===== src/rtl/rf_wb_arbiter_pkg.sv =====
// Shared constants for the register-file write-back arbiter and its scoreboard.
package rf_wb_arbiter_pkg;
   localparam int REG_ZERO   = 0;
   localparam int DEFAULT_AW = 5;
   localparam int DEFAULT_DW = 32;
   localparam int PRIO_RR    = 0;
   localparam int PRIO_FIXED = 1;
endpackage


===== src/rtl/rf_wb_arbiter_scoreboard.sv =====
// Per-register pending bits for long-latency destinations, with two decode stall read ports.
module rf_scoreboard
   import rf_wb_arbiter_pkg::*;
#(
   parameter int AW = DEFAULT_AW
) (
   input  logic          clk,
   input  logic          rst,
   input  logic          sb_set,
   input  logic [AW-1:0] sb_addr,
   input  logic          clr_en,
   input  logic [AW-1:0] clr_addr,
   input  logic [AW-1:0] rd_a1,
   input  logic [AW-1:0] rd_a2,
   output logic          stall,
   output logic          sb_conflict
);
   localparam int NREG = 2 ** AW;

   logic [NREG-1:0] busy;
   logic [NREG-1:0] busy_next;
   logic            set_en;

   assign set_en = sb_set && (sb_addr != AW'(REG_ZERO));

   // Register 0 is hardwired to zero and can never be pending.
   assign busy_next[0] = 1'b0;

   generate
      for (genvar gi = 1; gi < NREG; gi++) begin : g_busy
         // Set has priority over the commit clear on the same register.
         assign busy_next[gi] = (set_en && (sb_addr == AW'(gi))) ? 1'b1 :
                                (clr_en && (clr_addr == AW'(gi))) ? 1'b0 : busy[gi];
      end
   endgenerate

   always_ff @(posedge clk or negedge rst) begin
      if (!rst) begin
         busy        <= '0;
         sb_conflict <= 1'b0;
      end else begin
         busy        <= busy_next;
         sb_conflict <= set_en && busy[sb_addr];
      end
   end

   assign stall = busy[rd_a1] || busy[rd_a2];
endmodule


===== src/rtl/rf_wb_arbiter.sv =====
// Two-requester write-back arbiter driving the register file write port from a registered stage.
module rf_wb_arbiter
   import rf_wb_arbiter_pkg::*;
#(
   parameter int AW        = DEFAULT_AW,
   parameter int DW        = DEFAULT_DW,
   parameter int PRIO_MODE = PRIO_RR
) (
   input  logic          clk,
   input  logic          rst,
   input  logic          req0_valid,
   output logic          req0_ready,
   input  logic [AW-1:0] req0_addr,
   input  logic [DW-1:0] req0_data,
   input  logic          req1_valid,
   output logic          req1_ready,
   input  logic [AW-1:0] req1_addr,
   input  logic [DW-1:0] req1_data,
   input  logic          sb_set,
   input  logic [AW-1:0] sb_addr,
   input  logic [AW-1:0] rd_a1,
   input  logic [AW-1:0] rd_a2,
   output logic          stall,
   output logic [AW-1:0] rf_a3,
   output logic [DW-1:0] rf_wd,
   output logic          rf_wr,
   output logic          sb_conflict
);
   logic          last_grant;  // 1 = req1 won the most recent transfer
   logic          xfer0;
   logic          xfer1;
   logic [AW-1:0] win_addr;
   logic [DW-1:0] win_data;
   logic          commit;

   // Ready is a function of the valids and history only, never of addr/data.
   assign req0_ready = req0_valid &&
                       (!req1_valid || (PRIO_MODE == PRIO_FIXED) || last_grant);
   assign req1_ready = req1_valid && !req0_ready;

   assign xfer0    = req0_valid && req0_ready;
   assign xfer1    = req1_valid && req1_ready;
   assign win_addr = xfer0 ? req0_addr : req1_addr;
   assign win_data = xfer0 ? req0_data : req1_data;
   assign commit   = (xfer0 || xfer1) && (win_addr != AW'(REG_ZERO));

   always_ff @(posedge clk or negedge rst) begin
      if (!rst) begin
         rf_wr      <= 1'b0;
         rf_a3      <= '0;
         rf_wd      <= '0;
         last_grant <= 1'b1;
      end else begin
         rf_wr <= commit;
         if (commit) begin
            rf_a3 <= win_addr;
            rf_wd <= win_data;
         end
         if (xfer0 || xfer1) begin
            last_grant <= xfer1;
         end
      end
   end

   rf_scoreboard #(.AW(AW)) u_sb (
      .clk         (clk),
      .rst         (rst),
      .sb_set      (sb_set),
      .sb_addr     (sb_addr),
      .clr_en      (rf_wr),
      .clr_addr    (rf_a3),
      .rd_a1       (rd_a1),
      .rd_a2       (rd_a2),
      .stall       (stall),
      .sb_conflict (sb_conflict)
   );
endmodule


===== config.mk =====
export PLATFORM = asap7
export DESIGN_NAME = rf_wb_arbiter
export DESIGN_NICKNAME = d
export VERILOG_FILES = /design/src/rtl/rf_wb_arbiter_pkg.sv /design/src/rtl/rf_wb_arbiter_scoreboard.sv /design/src/rtl/rf_wb_arbiter.sv
export SDC_FILE = /design/constraint.sdc
export NUM_CORES = 1
export LEC_CHECK = 0
export ABC_AREA = 1
export BUFFER_PORTS_ARGS = -buffer_cell BUFx2_ASAP7_75t_R
export CORE_UTILIZATION = 59
export CORNER = BC
export DETAILED_ROUTE_END_ITERATION = 12
export GPL_ROUTABILITY_DRIVEN = 0
export GPL_TIMING_DRIVEN = 0
export PLACE_DENSITY = 0.88
export SETUP_SLACK_MARGIN = 5.0
export SLEW_MARGIN = 20
export SYNTH_ARGS = -nofsm -noshare
export SYNTH_HDL_FRONTEND = slang
export SYNTH_SLANG_ARGS = --single-unit

===== constraint.sdc =====
# times in ps, capacitances in fF
create_clock -name clk -period 372 [get_ports clk]
set_input_delay 74.4 -clock clk [delete_from_list [all_inputs] [get_ports clk]]
set_output_delay 74.4 -clock clk [all_outputs]
set_load 2 [all_outputs]

===== asap7_excerpts/config.mk =====
# Some lines of asap7/config.mk
# A value set with ?= is a default, which the design's own settings replace.
export DONT_USE_CELLS          = *x1p*_ASAP7* *xp*_ASAP7*
export DONT_USE_CELLS          += SDF* ICG*
export IO_PLACER_H             ?= M4
export IO_PLACER_V             ?= M5
export PLACE_DENSITY ?= 0.60
export MIN_ROUTING_LAYER       ?= M2
export MIN_CLK_ROUTING_LAYER   ?= M4
export MAX_ROUTING_LAYER       ?= M7

===== asap7_excerpts/tech.lef =====
# Some lines of asap7/lef/asap7_tech_1x_201209.lef
LAYER M1
  TYPE ROUTING ;
  DIRECTION VERTICAL ;
  PITCH 0.036 ;
  WIDTH 0.018 ;
END M1
LAYER M2
  TYPE ROUTING ;
  DIRECTION HORIZONTAL ;
  WIDTH 0.018 ;
  PITCH 0.045 0.036 ;
END M2
LAYER M3
  TYPE ROUTING ;
  DIRECTION VERTICAL ;
  PITCH 0.036 ;
  WIDTH 0.018 ;
END M3
LAYER M4
  TYPE ROUTING ;
  DIRECTION HORIZONTAL ;
  PITCH 0.048 ;
  WIDTH 0.024 ;
END M4
LAYER M5
  TYPE ROUTING ;
  DIRECTION VERTICAL ;
  PITCH 0.048 ;
  WIDTH 0.024 ;
END M5
LAYER M6
  TYPE ROUTING ;
  DIRECTION HORIZONTAL ;
  PITCH 0.064 ;
  WIDTH 0.032 ;
END M6
LAYER M7
  TYPE ROUTING ;
  DIRECTION VERTICAL ;
  PITCH 0.064 ;
  WIDTH 0.032 ;
  TYPE ROUTING ;
  DIRECTION VERTICAL ;
END M7
# Some lines of asap7/lef/asap7sc7p5t_28_R_1x_220121a.lef
SITE asap7sc7p5t
  CLASS CORE ;
  SIZE 0.054 BY 0.270 ;
END asap7sc7p5t

===== asap7_excerpts/setRC.tcl =====
# Some lines of asap7/setRC.tcl
# kohm/um and fF/um, for estimates until the routed wires are extracted.
set_layer_rc -layer M2 -resistance 4.62311E-02 -capacitance 1.84542E-01
set_layer_rc -layer M3 -resistance 3.63251E-02 -capacitance 1.53955E-01
set_layer_rc -layer M4 -resistance 2.03083E-02 -capacitance 1.89434E-01
set_layer_rc -layer M5 -resistance 1.93005E-02 -capacitance 1.71593E-01
set_layer_rc -layer M6 -resistance 1.18619E-02 -capacitance 1.76146E-01
set_layer_rc -layer M7 -resistance 1.25311E-02 -capacitance 1.47030E-01
set_wire_rc -signal -resistance 3.23151E-02 -capacitance 1.73323E-01
set_wire_rc -clock -resistance 5.13971E-02 -capacitance 1.44549E-01

===== asap7_excerpts/cells.lib =====
/* Excerpt of the cell library that the flow read, with its values unchanged. It holds, for a
   selection of cell families, the type with the most total area after synthesis of run 1. It also
   covers part of the worst setup path after layout of run 1. Delay tables are given for some arcs
   of that path. Where several tables fit an arc's edges, the slowest sets its delay; tables that
   set no delay on this path are left out. Further tables are examples, with their first few index
   points only. Units and nominal conditions, the same in each file, are given once. Other cells,
   attributes and tables are omitted. */
/* asap7/lib/NLDM/asap7sc7p5t_AO_RVT_FF_nldm_211120.lib.gz */
library (asap7sc7p5t_AO_RVT_FF_nldm_211120) {
  delay_model : table_lookup;
  capacitive_load_unit (1,ff);
  leakage_power_unit : "1pW";
  time_unit : "1ps";
  voltage_unit : "1V";
  input_threshold_pct_fall : 50;
  input_threshold_pct_rise : 50;
  nom_temperature : 0;
  nom_voltage : 0.77;
  output_threshold_pct_fall : 50;
  output_threshold_pct_rise : 50;
  slew_lower_threshold_pct_fall : 10;
  slew_lower_threshold_pct_rise : 10;
  slew_upper_threshold_pct_fall : 90;
  slew_upper_threshold_pct_rise : 90;
  operating_conditions (PVT_0P77V_0C) {
    process : 1;
    temperature : 0;
    voltage : 0.77;
  }
  cell (AO21x1_ASAP7_75t_R) {
    area : 0.08748;
    leakage_power () {
      value : 82.0151;
    }
    pin (Y) {
      direction : output;
      function : "(A1 * A2) + (B)";
      max_capacitance : 46.08;
    }
    pin (A1) {
      direction : input;
      capacitance : 0.620008;
      rise_capacitance : 0.620008;
      fall_capacitance : 0.611597;
    }
    pin (A2) {
      direction : input;
      capacitance : 0.634173;
      rise_capacitance : 0.634173;
      fall_capacitance : 0.634001;
    }
    pin (B) {
      direction : input;
      capacitance : 0.634463;
      rise_capacitance : 0.626818;
      fall_capacitance : 0.634463;
    }
  }
}
/* asap7/lib/NLDM/asap7sc7p5t_INVBUF_RVT_FF_nldm_220122.lib.gz */
library (asap7sc7p5t_INVBUF_RVT_FF_nldm_211120) {
  lu_table_template (delay_template_7x7_x1) {
    variable_1 : input_net_transition;
    variable_2 : total_output_net_capacitance;
  }
  cell (BUFx2_ASAP7_75t_R) {
    area : 0.0729;
    pin (Y) {
      direction : output;
      function : "A";
      max_capacitance : 92.16;
      timing () {
        related_pin : "A";
        timing_sense : positive_unate;
        timing_type : combinational;
        cell_fall (delay_template_7x7_x1) {
          index_1 ("5, 10, 20, 40, 80, 160, 320");
          index_2 ("1.44, 2.88, 5.76, 11.52, 23.04, 46.08, 92.16");
          values ( \
            "13.3951, 15.6055, 19.421, 26.363, 39.8217, 66.6058, 120.096", \
            "15.033, 17.2451, 21.0313, 27.9712, 41.4448, 68.2199, 121.71", \
            "18.1586, 20.3794, 24.1683, 31.066, 44.5322, 71.325, 124.821", \
            "22.9131, 25.2633, 29.1814, 36.1697, 49.6531, 76.4239, 129.922", \
            "29.5341, 32.0679, 36.0939, 43.2757, 56.7233, 83.4518, 136.725", \
            "38.7051, 41.5085, 45.8997, 53.2235, 66.7106, 93.3994, 146.873", \
            "51.8613, 55.0698, 59.9474, 67.7138, 81.4166, 108.192, 161.789" \
          );
        }
      }
    }
    pin (A) {
      direction : input;
      capacitance : 0.577042;
      rise_capacitance : 0.577042;
      fall_capacitance : 0.576706;
    }
  }
}
/* asap7/lib/NLDM/asap7sc7p5t_OA_RVT_FF_nldm_211120.lib.gz */
library (asap7sc7p5t_OA_RVT_FF_nldm_211120) {
  lu_table_template (delay_template_7x7_x1) {
    variable_1 : input_net_transition;
    variable_2 : total_output_net_capacitance;
  }
  cell (OAI21x1_ASAP7_75t_R) {
    area : 0.11664;
    pin (Y) {
      direction : output;
      function : "(!A1 * !A2) + (!B)";
      max_capacitance : 46.08;
      timing () {
        related_pin : "B";
        timing_sense : negative_unate;
        timing_type : combinational;
        when : "(!A1 * A2)";
        cell_fall (delay_template_7x7_x1) {
          index_1 ("5, 10, 20, 40, 80, 160, 320");
          index_2 ("0.72, 1.44, 2.88, 5.76, 11.52, 23.04, 46.08");
          values ( \
            "6.41503, 7.94793, 10.8912, 16.7177, 28.2227, 51.147, 97.0031", \
            "7.78411, 9.36725, 12.2977, 18.1639, 29.6751, 52.5956, 98.4508", \
            "9.66994, 11.7389, 15.2334, 21.1872, 32.652, 55.5896, 101.466", \
            "12.1052, 14.8063, 19.3571, 26.8192, 38.8282, 61.7045, 107.501", \
            "15.1958, 18.5703, 24.6103, 34.2527, 49.8587, 74.4561, 119.809", \
            "19.0765, 23.6156, 31.3625, 44.044, 64.2325, 95.8091, 145.462", \
            "23.9002, 29.6323, 39.6863, 56.1053, 82.5741, 124.173, 187.561" \
          );
        }
      }
    }
    pin (A1) {
      direction : input;
      capacitance : 1.23921;
      rise_capacitance : 1.23921;
      fall_capacitance : 1.22492;
    }
    pin (A2) {
      direction : input;
      capacitance : 1.07892;
      rise_capacitance : 1.07761;
      fall_capacitance : 1.07892;
    }
    pin (B) {
      direction : input;
      capacitance : 1.37889;
      rise_capacitance : 1.37827;
      fall_capacitance : 1.37889;
    }
  }
}
/* asap7/lib/NLDM/asap7sc7p5t_SIMPLE_RVT_FF_nldm_211120.lib.gz */
library (asap7sc7p5t_SIMPLE_RVT_FF_nldm_250407) {
  cell (NAND2x1_ASAP7_75t_R) {
    area : 0.08748;
    cell_leakage_power : 73.0228;
    leakage_power () {
      value : 73.0228;
    }
    pin (Y) {
      direction : output;
      function : "(!A) + (!B)";
      max_capacitance : 46.08;
    }
    pin (A) {
      direction : input;
      capacitance : 1.07898;
      rise_capacitance : 1.07898;
      fall_capacitance : 1.04531;
    }
    pin (B) {
      direction : input;
      capacitance : 1.08055;
      rise_capacitance : 1.07894;
      fall_capacitance : 1.08055;
    }
  }
}
/* asap7/lib/NLDM/asap7sc7p5t_SEQ_RVT_FF_nldm_220123.lib */
library (asap7sc7p5t_SEQ_RVT_FF_nldm_220123) {
  power_lut_template (passive_power_template_7x1) {
    variable_1 : input_transition_time;
  }
  cell (DFFASRHQNx1_ASAP7_75t_R) {
    area : 0.37908;
    leakage_power () {
      value : 190.671;
    }
    pin (QN) {
      direction : output;
      function : "IQN";
      max_capacitance : 46.08;
    }
    pin (CLK) {
      direction : input;
      capacitance : 0.503152;
      rise_capacitance : 0.503152;
      fall_capacitance : 0.502958;
      internal_power () {
        when : "(!D * !RESETN * !SETN * !QN)";
        rise_power (passive_power_template_7x1) {
          index_1 ("5, 10, 20");
          values ( \
            "0.3345, 0.32966, 0.324972" \
          );
        }
      }
    }
    pin (D) {
      direction : input;
      capacitance : 0.623429;
      rise_capacitance : 0.623429;
      fall_capacitance : 0.620511;
    }
    pin (RESETN) {
      direction : input;
      capacitance : 0.802909;
      rise_capacitance : 0.802909;
      fall_capacitance : 0.800303;
    }
    pin (SETN) {
      direction : input;
      capacitance : 1.16446;
      rise_capacitance : 1.16211;
      fall_capacitance : 1.16446;
    }
    ff (IQN,IQNN) {
      clear : "!SETN";
      clocked_on : "CLK";
      next_state : "!D";
      preset : "!RESETN";
    }
  }
}

# Use of the excerpt's cells after synthesis of run 1
synth_cells_by_type:
  columns: ["lib_cell", "count", "area_um2"]
  rows:
  - ["DFFASRHQNx1", 71, 26.915]
  - ["NAND2x1", 153, 13.384]
  - ["AO21x1", 71, 6.211]
  - ["OAI21x1", 33, 3.849]
  - ["BUFx2", 32, 2.333]
  - ["types not in the excerpt (18)", 317, 26.725]
  - ["all cells", 677, 79.417]

# Worst setup path after layout of run 1, arc by arc
# Extracted parasitics: loads include the wires, and delays are computed at the effective capacitance, not at the whole load.
layout_path_start:
  path_kind: "input-to-output"
  input_arrival_ps: 74.4
layout_arcs:
  columns: ["lib_cell", "pins", "edges", "wire_delay_in_ps", "in_slew_ps", "load_fF", "arc_delay_ps"]
  rows:
  - ["BUFx2", "A->Y", "fall->fall", 0.0, 0.1, 8.72, 20.4]
  - ["INVx1", "A->Y", "fall->rise", 1.2, 27.0, 9.41, 34.8]
  - ["AOI21x1", "B->Y", "rise->fall", 1.7, 62.5, 1.15, 13.9]
  - ["AOI21x1", "A2->Y", "fall->rise", 0.1, 18.5, 1.15, 11.6]
  - ["NAND2x1", "B->Y", "rise->fall", 0.0, 20.2, 1.58, 10.3]
  - ["AOI21x1", "A1->Y", "fall->rise", 0.2, 13.5, 1.30, 10.2]
  - ["NAND2x1", "B->Y", "rise->fall", 0.1, 13.6, 1.41, 8.6]
  - ["NAND2x1", "A->Y", "fall->rise", 0.1, 11.0, 1.53, 11.9]
  - ["OAI21x1", "B->Y", "rise->fall", 0.1, 14.7, 0.59, 8.4]
  - ["BUFx2", "A->Y", "fall->fall", 0.0, 9.4, 2.14, 15.9]
layout_path_end:
  arrival_ps: 224.2
  required_time_ps: 297.6
  path_slack_ps: 73.4

==> metrics.md, run 1 <==
| Metric | Value |
|---|---|
| Final core utilization | 0.737 |
| Worst-case clock buffer depth | 2 |
| Final Power | 0.00102 W |
| Gate power share | 0.417 |
| Maxcap violations | 0 |
| DRT M2 WL | 567 microns |
| Final net count | 985 |
| Pin count of the biggest net entering global routing | 72 |
| CTS sink count | 71 |
| CP Capture Type | output pin |
| Worst path arrival time | 224 ps |
| Flop pwr share | 0.402 |
| CP Class | input pin to output pin |
| Clk_skew | 2.77 ps |
| Sw Ratio | 0.432 |
| Via Count | 6637 |
| Layout cell share with drive strength beyond 1 | 0.235 |
| Final Hold Fails | 0 |
| Inserted Diodes | 0 |
| Post-CTS Setup Bufs | 0 |
| #FFs+latches synth | 71 |
| Slack of the worst reg-to-reg path | 128 ps |
| Total CTS buffers | 9 |
| Wire length of the first global-routing pass | 2940 microns |
| Worst-path maximum fanout | 7 |
| First-pass DRT Iterations | 4 |
| Power density cells | 10500 nW/um^2 |
| Post-CTS Hold Buffers | 0 |
| Die span in y | 13.6 microns |
| Vias per Instance | 6.77 |
| Initial Util | 0.606 |
| CTS tree | done |
| Port Buf Inserts | 131 |
| Power Internal | 0.000578 W |
| Post-Syn Instances | 677 |
| Most frequent cells in the layout | BUFx2, NAND2x1, INVx1 |
| Worst VDD drop | 0.00364 V |
| Yosys cell types | 23 |
| M3 WL | 913 microns |
| Core area | 131 sq um |
| Routed length on M4 | 266 microns |
| Routed Antenna Nets | 0 |
| Slew @ Worst Pin | 63.7 ps |
| Post-route clock period utilization | 0.803 |
| Crit path time final | 299 ps |
| Gr usage total | 0.124 |
| Ys Warns | 1 |
| Final setup viols | 0 |
| Number of global-route vias before repair | 6386 |
| RSZ-0062 raised after global routing | false |
| Final Max Slew Viols | 0 |
| Switch Pwr | 0.000439 W |
| Fmax achieved | 3350 MHz |
| Status | finished clean |
| Commonest non-fill, non-tap cell in the layout | BUFx2 |
| Die Span X | 13.6 microns |
| Post-detail-place hpwl | 1510 microns |
| CTS resizes | 0 |
| Seq/Total Area, Yosys | 0.339 |
| Max-slew headroom at the worst pin | 0.801 |
| Pre-CTS setup slack | 75.6 ps |
| Die Area | 185 sq um |
| Setup TNS | 0 ps |
| WP data required | 298 ps |
| Final setup margin | 73.4 ps |
| CTS Root Cell | BUFx4 |
| Starting DRT DRC Count | 129 |
| Post-Syn Area | 79.4 sq um |
| HP Class | input pin to asynchronous set/reset pin |
| CTS clk-pin slew, worst paths | 18 ps |
| Final WL | 1830 microns |
| Area grow syn2layout | 21.7% |
| DRC viols | 0 |
| Synth Area per Inst | 0.117 sq um |
| CP Launch Type | input pin |
| H-tree depth | 3 |
| IO Pins | 136 |
| Worst skew pair latency | 47 ps |
| Drt wl/cell | 1.86 microns |
| Filler Cells Inserted | 675 |
| Clk network pwr share | 0.181 |
| Total gr overflow | 0 |
| Leak | 47.5 nW |
| Row count | 42 |
==> critical path, stage by stage <==
cell and delay (ps):
BUFx2 20, INVx1 35, AOI21x1 14, AOI21x1 12
NAND2x1 10, AOI21x1 10, NAND2x1 9, NAND2x1 12
OAI21x1 8, BUFx2 16
==> synthesized netlist by cell type (all sizes together) <==
cell type,count,area (sq um)
AND3,63,5.51
AND2,7,0.671
DFFASRHQN,71,26.9
NOR2,33,2.89
AOI211,1,0.175
BUF,41,3.18
AOI22,2,0.292
NAND2,154,13.5
OAI21,33,3.85
OAI22,6,0.875
INV,102,4.49
TIEHI,1,0.0437
NOR3,1,0.160
OA21,11,1.12
AO21,71,6.21
AOI21,45,5.25
NAND3,4,0.642
OR5,31,3.62
==> registers in the layout, indices dropped and copies added (netlist names) <==
name and cells:
rf_wr 1, last_grant 1, u_sb.sb_conflict 1, u_sb.busy 31, rf_wd 32, rf_a3 5
==> final timing paths <==
path | startpoint | end | depth (start not counted)
setup / recovery | rd_a1[2] | stall | 10
hold / removal | rst | rf_wd[6] | 1
setup reg to reg | last_grant | rf_wd[15] | 9
hold reg to reg | last_grant | last_grant | 1
max in group asynchronous | rst | rf_wd[11] | 3
min in group clk | last_grant | last_grant | 1
==> kinds of logic after synthesis <==
logic type             count (synthesis)  synth area share
and+or+nand+nor                      293             0.340
DFF                                   71             0.339
buffers and inverters                143            0.0966
other                                  1          0.000551
AOI/OAI and AO/OA                    169             0.224
==> final cells by class <==
cell class,instances,area (sq um),share of cell area
multi-input combinational,462,44.8,0.464
sequential,71,26.9,0.279
timing repair buffer,133,10.2,0.105
inverter,102,4.49,0.0465
buffer,41,3.18,0.0329
tie,71,3.11,0.0321
tap,84,2.45,0.0254
clock buffer,9,0.919,0.00951
clock inverter,7,0.583,0.00604
==> per-layer routing <==
layer  up-vias  share of wire  GRT usage
M1        2586              -          -
M6           0              0          0
M5           0          0.042     0.0351
M4          91           0.15     0.0486
M3         541           0.50      0.257
M2        3419           0.31      0.264
M7           -              0          0
==> stage by stage <==
stage	cell area (sq um)	instances	hold WS [ps]
floorplan	82.5	747	41.7
global placement	94.5	962	43.2
detailed placement	94.5	962	43.3
CTS	96.0	978	43.3
global route	96.6	980	30.8
finish	96.6	980	31.5
==> power groups by stage <==
| stage | clock, W | sequential, W | combinational, W |
|---|---|---|---|
| 6_report | 0.000184 | 0.000409 | 0.000425 |
| 3_5_place_dp | 0 | 0.000415 | 0.000419 |
| 5_1_grt | 0.000192 | 0.000412 | 0.000444 |
| 2_1_floorplan | 0 | 0.000403 | 0.000331 |
| 4_1_cts | 0.000183 | 0.000408 | 0.000420 |
| 3_3_place_gp | 0 | 0.000413 | 0.000410 |
Power figures use the tool's default switching activity.
==> inputs of run 2 (changes only) <==
--- a/config.mk
+++ b/config.mk
@@ -5,14 +5,14 @@
 export SDC_FILE = /design/constraint.sdc
 export NUM_CORES = 1
 export LEC_CHECK = 0
-export ABC_AREA = 1
+export ABC_AREA = 0
 export BUFFER_PORTS_ARGS = -buffer_cell BUFx2_ASAP7_75t_R
-export CORE_UTILIZATION = 59
+export CORE_UTILIZATION = 55
 export CORNER = BC
 export DETAILED_ROUTE_END_ITERATION = 12
 export GPL_ROUTABILITY_DRIVEN = 0
 export GPL_TIMING_DRIVEN = 0
-export PLACE_DENSITY = 0.88
+export PLACE_DENSITY = 0.85
 export SETUP_SLACK_MARGIN = 5.0
 export SLEW_MARGIN = 20
 export SYNTH_ARGS = -nofsm -noshare
==> constraint.sdc (replaced) <==
# times in ps, capacitances in fF
create_clock -name clk -period 290 [get_ports clk]
set_input_delay 58 -clock clk [delete_from_list [all_inputs] [get_ports clk]]
set_output_delay 58 -clock clk [all_outputs]
set_load 2 [all_outputs]
==> run 2 against run 1 <==
Net effect: sequential share of layout area rose by 2.6 points; core utilization fell by 2.9 points; sequential power rose by 47%; wire length fell by 6.1%; critical path depth fell by 3; die area fell by 4.2%; global-route usage fell by 0.69 points; final cell count fell by 12%; largest cell class unchanged; synthesized area fell by 11%; flip-flop and latch count did not move; largest power group unchanged; non-clock buffer count rose by 3.
==> metrics.md, run 2 <==
| Metric | Value |
|---|---|
| Max reg flops | 32 (unchanged) |
| Maxcap violations | 0 (unchanged) |
| Power density cells | 17700 nW/um^2 (+69%) |
| Worst path arrival time | 225 ps (about the same) |
| Pre-CTS setup slack | 18.7 ps (-56.8 ps) |
| Total CTS buffers | 9 (unchanged) |
| Crit path time final | 283 ps |
| Post-Syn Area | 70.4 sq um (-11%) |
| Wire length of the first global-routing pass | 2700 microns (-8.1%) |
| CP Class | flop to output pin |
| CTS clk-pin slew, worst paths | 17 ps (-2 ps) |
| Post-CTS Hold Buffers | 0 (unchanged) |
| Yosys cell types | 29 (+26%) |
| Ys Warns | 1 (unchanged) |
| RSZ-0062 raised after global routing | true |
| Fin area | 88.5 sq um (-8.4%) |
| Synth top cells by count | AO21x1, INVx1, DFFASRHQNx1, AND3x1, NAND2x1 |
| Initial Util | 0.564 (-0.0424) |
| Die Span X | 13.3 microns (-2.1%) |
| Worst skew pair latency | 47 ps (about the same) |
| Starting DRT DRC Count | 169 (+31%) |
| Post-Syn Instances | 560 (-17%) |
| Leak | 46.7 nW (-1.8%) |
| Slew @ Worst Pin | 95.9 ps (+32.3 ps) |
| Commonest non-fill, non-tap cell in the layout | BUFx2 |
| IO Pins | 136 (unchanged) |
| Core area | 125 sq um (-4.7%) |
| H-tree depth | 3 (unchanged) |
| Worst-path maximum fanout | 4 (-3) |
| Die span in y | 13.3 microns (-2.1%) |
| Final net count | 874 (-11%) |
| DRC viols | 0 (unchanged) |
| Number of global-route vias before repair | 5817 (-8.9%) |
| Worst VDD drop | 0.00849 V (+130%) |
| Reg area | 26.9 sq um (unchanged) |
| Synth top area share | 0.382 (+0.0433) |
| Layout cell share with drive strength beyond 1 | 0.427 (+0.191) |
| Largest Register | rf_wd |
| Top post-synthesis cells by area | DFFASRHQNx1, AO21x1, AND3x1 |
| Yosys top cell by area | DFFASRHQNx1 |
| Final setup viols | 0 (unchanged) |
| Synth async-reset ratio | 1.00 (unchanged) |
| Pin count of the biggest net entering global routing | 72 (unchanged) |
| Setup TNS | 0 ps (unchanged) |
| Post-synth top flop | DFFASRHQNx1 |
| Worst-case clock buffer depth | 2 (unchanged) |
| Final Power | 0.00157 W (+54%) |
| Final WL | 1710 microns (-6.1%) |
| Total gr overflow | 0 (unchanged) |
| Post-route clock period utilization | 0.975 |
| Area grow syn2layout | 25.7% |
| WP data required | 232 ps (-66 ps) |
| Fmax achieved | 3540 MHz |
| Final Max Slew Viols | 0 (unchanged) |
| First-pass DRT Iterations | 4 (unchanged) |
| Max-slew headroom at the worst pin | 0.700 (-0.101) |
| Hold slack | 8.19 ps (-23.3 ps) |
| Inserted Diodes | 0 (unchanged) |
| Port Buf Inserts | 130 (-0.76%) |
| Final setup margin | 7.19 ps (-66.2 ps) |
| Via Count | 6070 (-8.5%) |
| Gr usage total | 0.117 (-0.00693) |
| CTS sink count | 71 (unchanged) |
| Status | finished clean |
| HP Class | input pin to asynchronous set/reset pin |
| Most frequent cells in the layout | BUFx2, INVx1, AO21x1 |
| Drt wl/cell | 1.98 microns (+6.2%) |
| Synth Area per Inst | 0.126 sq um (+7.2%) |
| Seq/Total Area, Yosys | 0.382 (+0.0433) |
| Clk_skew | 2.21 ps (-0.569 ps) |
| CP Launch Type | flop |
| CTS Root Cell | BUFx4 |
| #FFs+latches synth | 71 (unchanged) |
| Multi-input logic area | 36.7 sq um (-18%) |
| CTS tree | done |
| CP Capture Type | output pin |
| Filler Cells Inserted | 691 (+2.4%) |
| Die Area | 177 sq um (-4.2%) |
| Row count | 41 (-2.4%) |
| Post-detail-place hpwl | 1370 microns (-9.6%) |
| Final Hold Fails | 0 (unchanged) |
| Largest registers | rf_wd x32, u_sb.busy x31, rf_a3 x5 |
| Placed Area | 85.4 sq um (-9.7%) |
| Vias per Instance | 7.00 (+3.4%) |
| Routed Antenna Nets | 0 (unchanged) |
run 2: worst paths after layout:
path | start | end | depth (start not counted) | slack (ps)
max in group asynchronous | rst | rf_wr | 3 | 196
worst min register to register | u_sb.busy[2] | u_sb.busy[2] | 1 | 40
min in group clk | sb_set | u_sb.sb_conflict | 2 | 24
worst max register to register | last_grant | rf_wd[10] | 8 | 77
worst min-delay path | rst | rf_wd[24] | 1 | 8
worst max-delay path | u_sb.busy[27] | stall | 7 | 7
run 2: layout make-up:
| cell class | count | area share |
|---|---|---|
| Clock buffer | 12 | 0.0176 |
| Sequential cell | 71 | 0.304 |
| Inverter | 73 | 0.0369 |
| Tie cell | 71 | 0.0351 |
| Tap cell | 82 | 0.0270 |
| Multi-Input combinational cell | 377 | 0.414 |
| Buffer | 37 | 0.0392 |
| Timing Repair Buffer | 140 | 0.122 |
| Clock inverter | 4 | 0.00346 |
run 2: logic make-up after synthesis:
| logic type | synth area share |
|---|---|
| AO/OA/AOI/OAI | 0.286 |
| AND/OR/NAND/NOR | 0.235 |
| buffers and inverters | 0.0967 |
| flip-flops | 0.382 |
| other | 0.000621 |
run 2: stage by stage:
stage,std cells,utilization
after floorplan,630,-
after global placement,842,0.683
after detailed placement,842,0.683
after CTS,860,0.699
after global routing,867,0.708
final,867,0.708
run 2: critical path: stages, from the launching register on:
cell and delay [ps]:
DFFASRHQNx1 57, NAND2x1 8, OA211x2 27, OR3x1 20, AO21x1 16, AND4x1 12, AO221x1 21, BUFx2 15
run 2: timing repair:
action                                  4_1_cts  5_1_grt
gates resized for setup                       0        0
setup buffers                                 2        6
pin swaps                                     0        0
endpoints found under the setup margin        1        2
run 2: power by group:
| part | total (W) | internal, W | switching [W] |
|---|---|---|---|
| Sequential | 0.000603 | 0.000498 | 0.000105 |
| Clock | 0.000276 | 0.000143 | 0.000133 |
| Combinational | 0.000692 | 0.000371 | 0.000321 |
| Total | 0.00157 | 0.00101 | 0.000559 |
run 2: metal layers:
layer | vias to the layer above | global-route usage | wire length [microns]
M1 | 2289 | - | -
M2 | 3138 | 0.247 | 551
M3 | 561 | 0.238 | 853
M4 | 82 | 0.0506 | 236
M5 | 0 | 0.0394 | 73
M6 | 0 | 0 | 0
M7 | - | 0 | 0
==> inputs of run 3 (changes only) <==
--- a/config.mk
+++ b/config.mk
@@ -7,12 +7,12 @@
 export LEC_CHECK = 0
 export ABC_AREA = 0
 export BUFFER_PORTS_ARGS = -buffer_cell BUFx2_ASAP7_75t_R
-export CORE_UTILIZATION = 55
+export CORE_UTILIZATION = 50
 export CORNER = BC
 export DETAILED_ROUTE_END_ITERATION = 12
 export GPL_ROUTABILITY_DRIVEN = 0
 export GPL_TIMING_DRIVEN = 0
-export PLACE_DENSITY = 0.85
+export PLACE_DENSITY = 0.78
 export SETUP_SLACK_MARGIN = 5.0
 export SLEW_MARGIN = 20
 export SYNTH_ARGS = -nofsm -noshare
==> run 3 against run 2 <==
Net effect: die area increased by 8.5%; power decreased by 1.7%; core utilization decreased by 6.4 points; critical path depth unchanged; via count increased by 0.35%; final cell count increased by 0.69%; sequential power about the same; combinational power increased by 2%; non-clock buffer count increased by 3; critical path type unchanged; critical endpoint unchanged; largest cell class unchanged.
==> metrics.md, run 3 (synthesis gave the netlist of run 2 again) <==
| Metric | Value |
|---|---|
| Number of global-route vias before repair | 5709 (-1.9%) |
| Final Hold Fails | 0 (unchanged) |
| Worst-path maximum fanout | 3 (-1) |
| Post-detail-place hpwl | 1390 microns (+1.8%) |
| Starting DRT DRC Count | 184 (+8.9%) |
| Post-route clock period utilization | 0.976 (about the same) |
| HP Class | input pin to asynchronous set/reset pin |
| Crit path time final | 283 ps (+0.243 ps) |
| Fmax achieved | 3530 MHz (about the same) |
| Max-slew headroom at the worst pin | 0.697 (-0.00322) |
| Worst-case clock buffer depth | 2 (unchanged) |
| DRT M2 WL | 605 microns (+9.8%) |
| Slew @ Worst Pin | 97.0 ps (+1.03 ps) |
| Pin count of the biggest net entering global routing | 72 (unchanged) |
| RSZ-0062 raised after global routing | true |
| Routed length on M4 | 230 microns (-2.5%) |
| CTS Root Cell | BUFx4 |
| H-tree depth | 3 (unchanged) |
| Drt wl/cell | 1.99 microns (+0.70%) |
| M3 WL | 830 microns (-2.7%) |
| Port Buf Inserts | 130 (unchanged) |
| Wire length of the first global-routing pass | 2760 microns (+2.0%) |
| Total gr overflow | 0 (unchanged) |
| CP Capture Type | output pin |
| Clk_skew | 2.15 ps (-0.0525 ps) |
| WP data required | 232 ps (about the same) |
| Commonest non-fill, non-tap cell in the layout | BUFx2 |
| Final Max Slew Viols | 0 (unchanged) |
| Leak | 46.5 nW (-0.32%) |
| Die Span X | 13.9 microns (+4.1%) |
| CP Launch Type | flop |
| Setup TNS | 0 ps (unchanged) |
| Core area | 137 sq um (+9.9%) |
| Worst skew pair latency | 46 ps (about the same) |
| Gr usage total | 0.110 (-0.00693) |
| Vias per Instance | 6.98 (-0.34%) |
| CTS tree | done |
| CTS clk-pin slew, worst paths | 17 ps (about the same) |
| CP Class | flop to output pin |
| Largest Register | rf_wd |
| Power density cells | 17400 nW/um^2 (-1.8%) |
| Die span in y | 13.9 microns (+4.1%) |
| Via Count | 6091 (+0.35%) |
| Worst VDD drop | 0.00501 V (-41%) |
| Area grow syn2layout | 25.7% (about the same) |
| DRC viols | 0 (unchanged) |
| CTS sink count | 71 (unchanged) |
| Most frequent cells in the layout | BUFx2, INVx1, AO21x1 |
| Post-CTS Hold Buffers | 0 (unchanged) |
| Largest registers | rf_wd x32, u_sb.busy x31, rf_a3 x5 |
| Status | finished clean |
| IO Pins | 136 (unchanged) |
| Initial Util | 0.513 (-0.0508) |
| Routed Antenna Nets | 0 (unchanged) |
| Max reg flops | 32 (unchanged) |
| Inserted Diodes | 0 (unchanged) |
| Total CTS buffers | 9 (unchanged) |
| Die Area | 192 sq um (+8.5%) |
| Final WL | 1740 microns (+1.4%) |
| Row count | 43 (+4.9%) |
| Layout cell share with drive strength beyond 1 | 0.428 (+0.00146) |
| Worst path arrival time | 225 ps (about the same) |
| Final Power | 0.00154 W (-1.7%) |
| First-pass DRT Iterations | 4 (unchanged) |
| Final net count | 877 (+0.34%) |
| Maxcap violations | 0 (unchanged) |
| Final setup viols | 0 (unchanged) |
[run 3: cell count changes in the layout (fill, tap and decap cells not counted)]
cell,change
BUFx12,-2
BUFx2,-1
BUFx3,+4
INVx3,-1
INVx4,+2
[run 3: final timing paths]
check | start | end | slack [ps] | cells after the start
max in group asynchronous | rst | last_grant | 195 | 3
max | u_sb.busy[1] | stall | 7 | 7
max reg2reg | last_grant | rf_wd[31] | 80 | 9
min in group clk | sb_set | u_sb.sb_conflict | 24 | 2
min reg2reg | u_sb.busy[1] | u_sb.busy[1] | 41 | 1
min | rst | rf_wd[27] | 8 | 1
[run 3: final cells by class]
type                       instances  area, sq um
fill                             766         48.8
multi-input combinational        377         36.7
sequential                        71         26.9
timing repair buffer             143         11.1
buffer                            37         3.47
inverter                          73         3.27
tie                               71         3.11
tap                               86         2.51
clock buffer                      10         1.09
clock inverter                     5        0.408
[run 3: through the flow]
stage	instance area, sq um	std cells	util	hold slack [ps]	setup slack [ps]
after floorplan	73.5	630	-	32.2	40.3
after global placement	85.5	846	0.622	39.0	19.2
after detailed placement	85.5	846	0.622	39.7	17.5
after CTS	87.3	865	0.636	23.4	5.39
after global routing	88.5	873	0.645	4.95	1.66
final	88.5	873	0.645	7.72	6.95
[run 3: worst max-delay path, stage by stage (launching register included)]
cell,delay [ps]
DFFASRHQNx1,48
INVx1,15
OA211x2,25
OR3x1,20
AND3x1,13
OR3x1,20
AO221x1,22
BUFx3,14
[run 3: layer usage]
metal / global-route usage / part of all wire / vias to the layer above
M1: - / - / 2294
M6: 0 / 0 / 0
M2: 0.240 / 0.35 / 3204
M3: 0.218 / 0.48 / 503
M4: 0.0486 / 0.13 / 90
M5: 0.0338 / 0.041 / 0
M7: 0 / 0 / -
[run 3: timing repair]
action,in CTS,in global routing
pin swaps,0,5
gates cloned,0,0
hold endpoints to repair,0,0
endpoints found under the setup margin,1,2
setup buffers,4,7
resized for setup,0,1
[run 3: where the power goes]
group	switching (W)	internal, W	leakage (nW)
Sequential	0.000104	0.000498	8.52
Clock	0.000134	0.0000993	1.13
Combinational	0.000328	0.000380	36.9
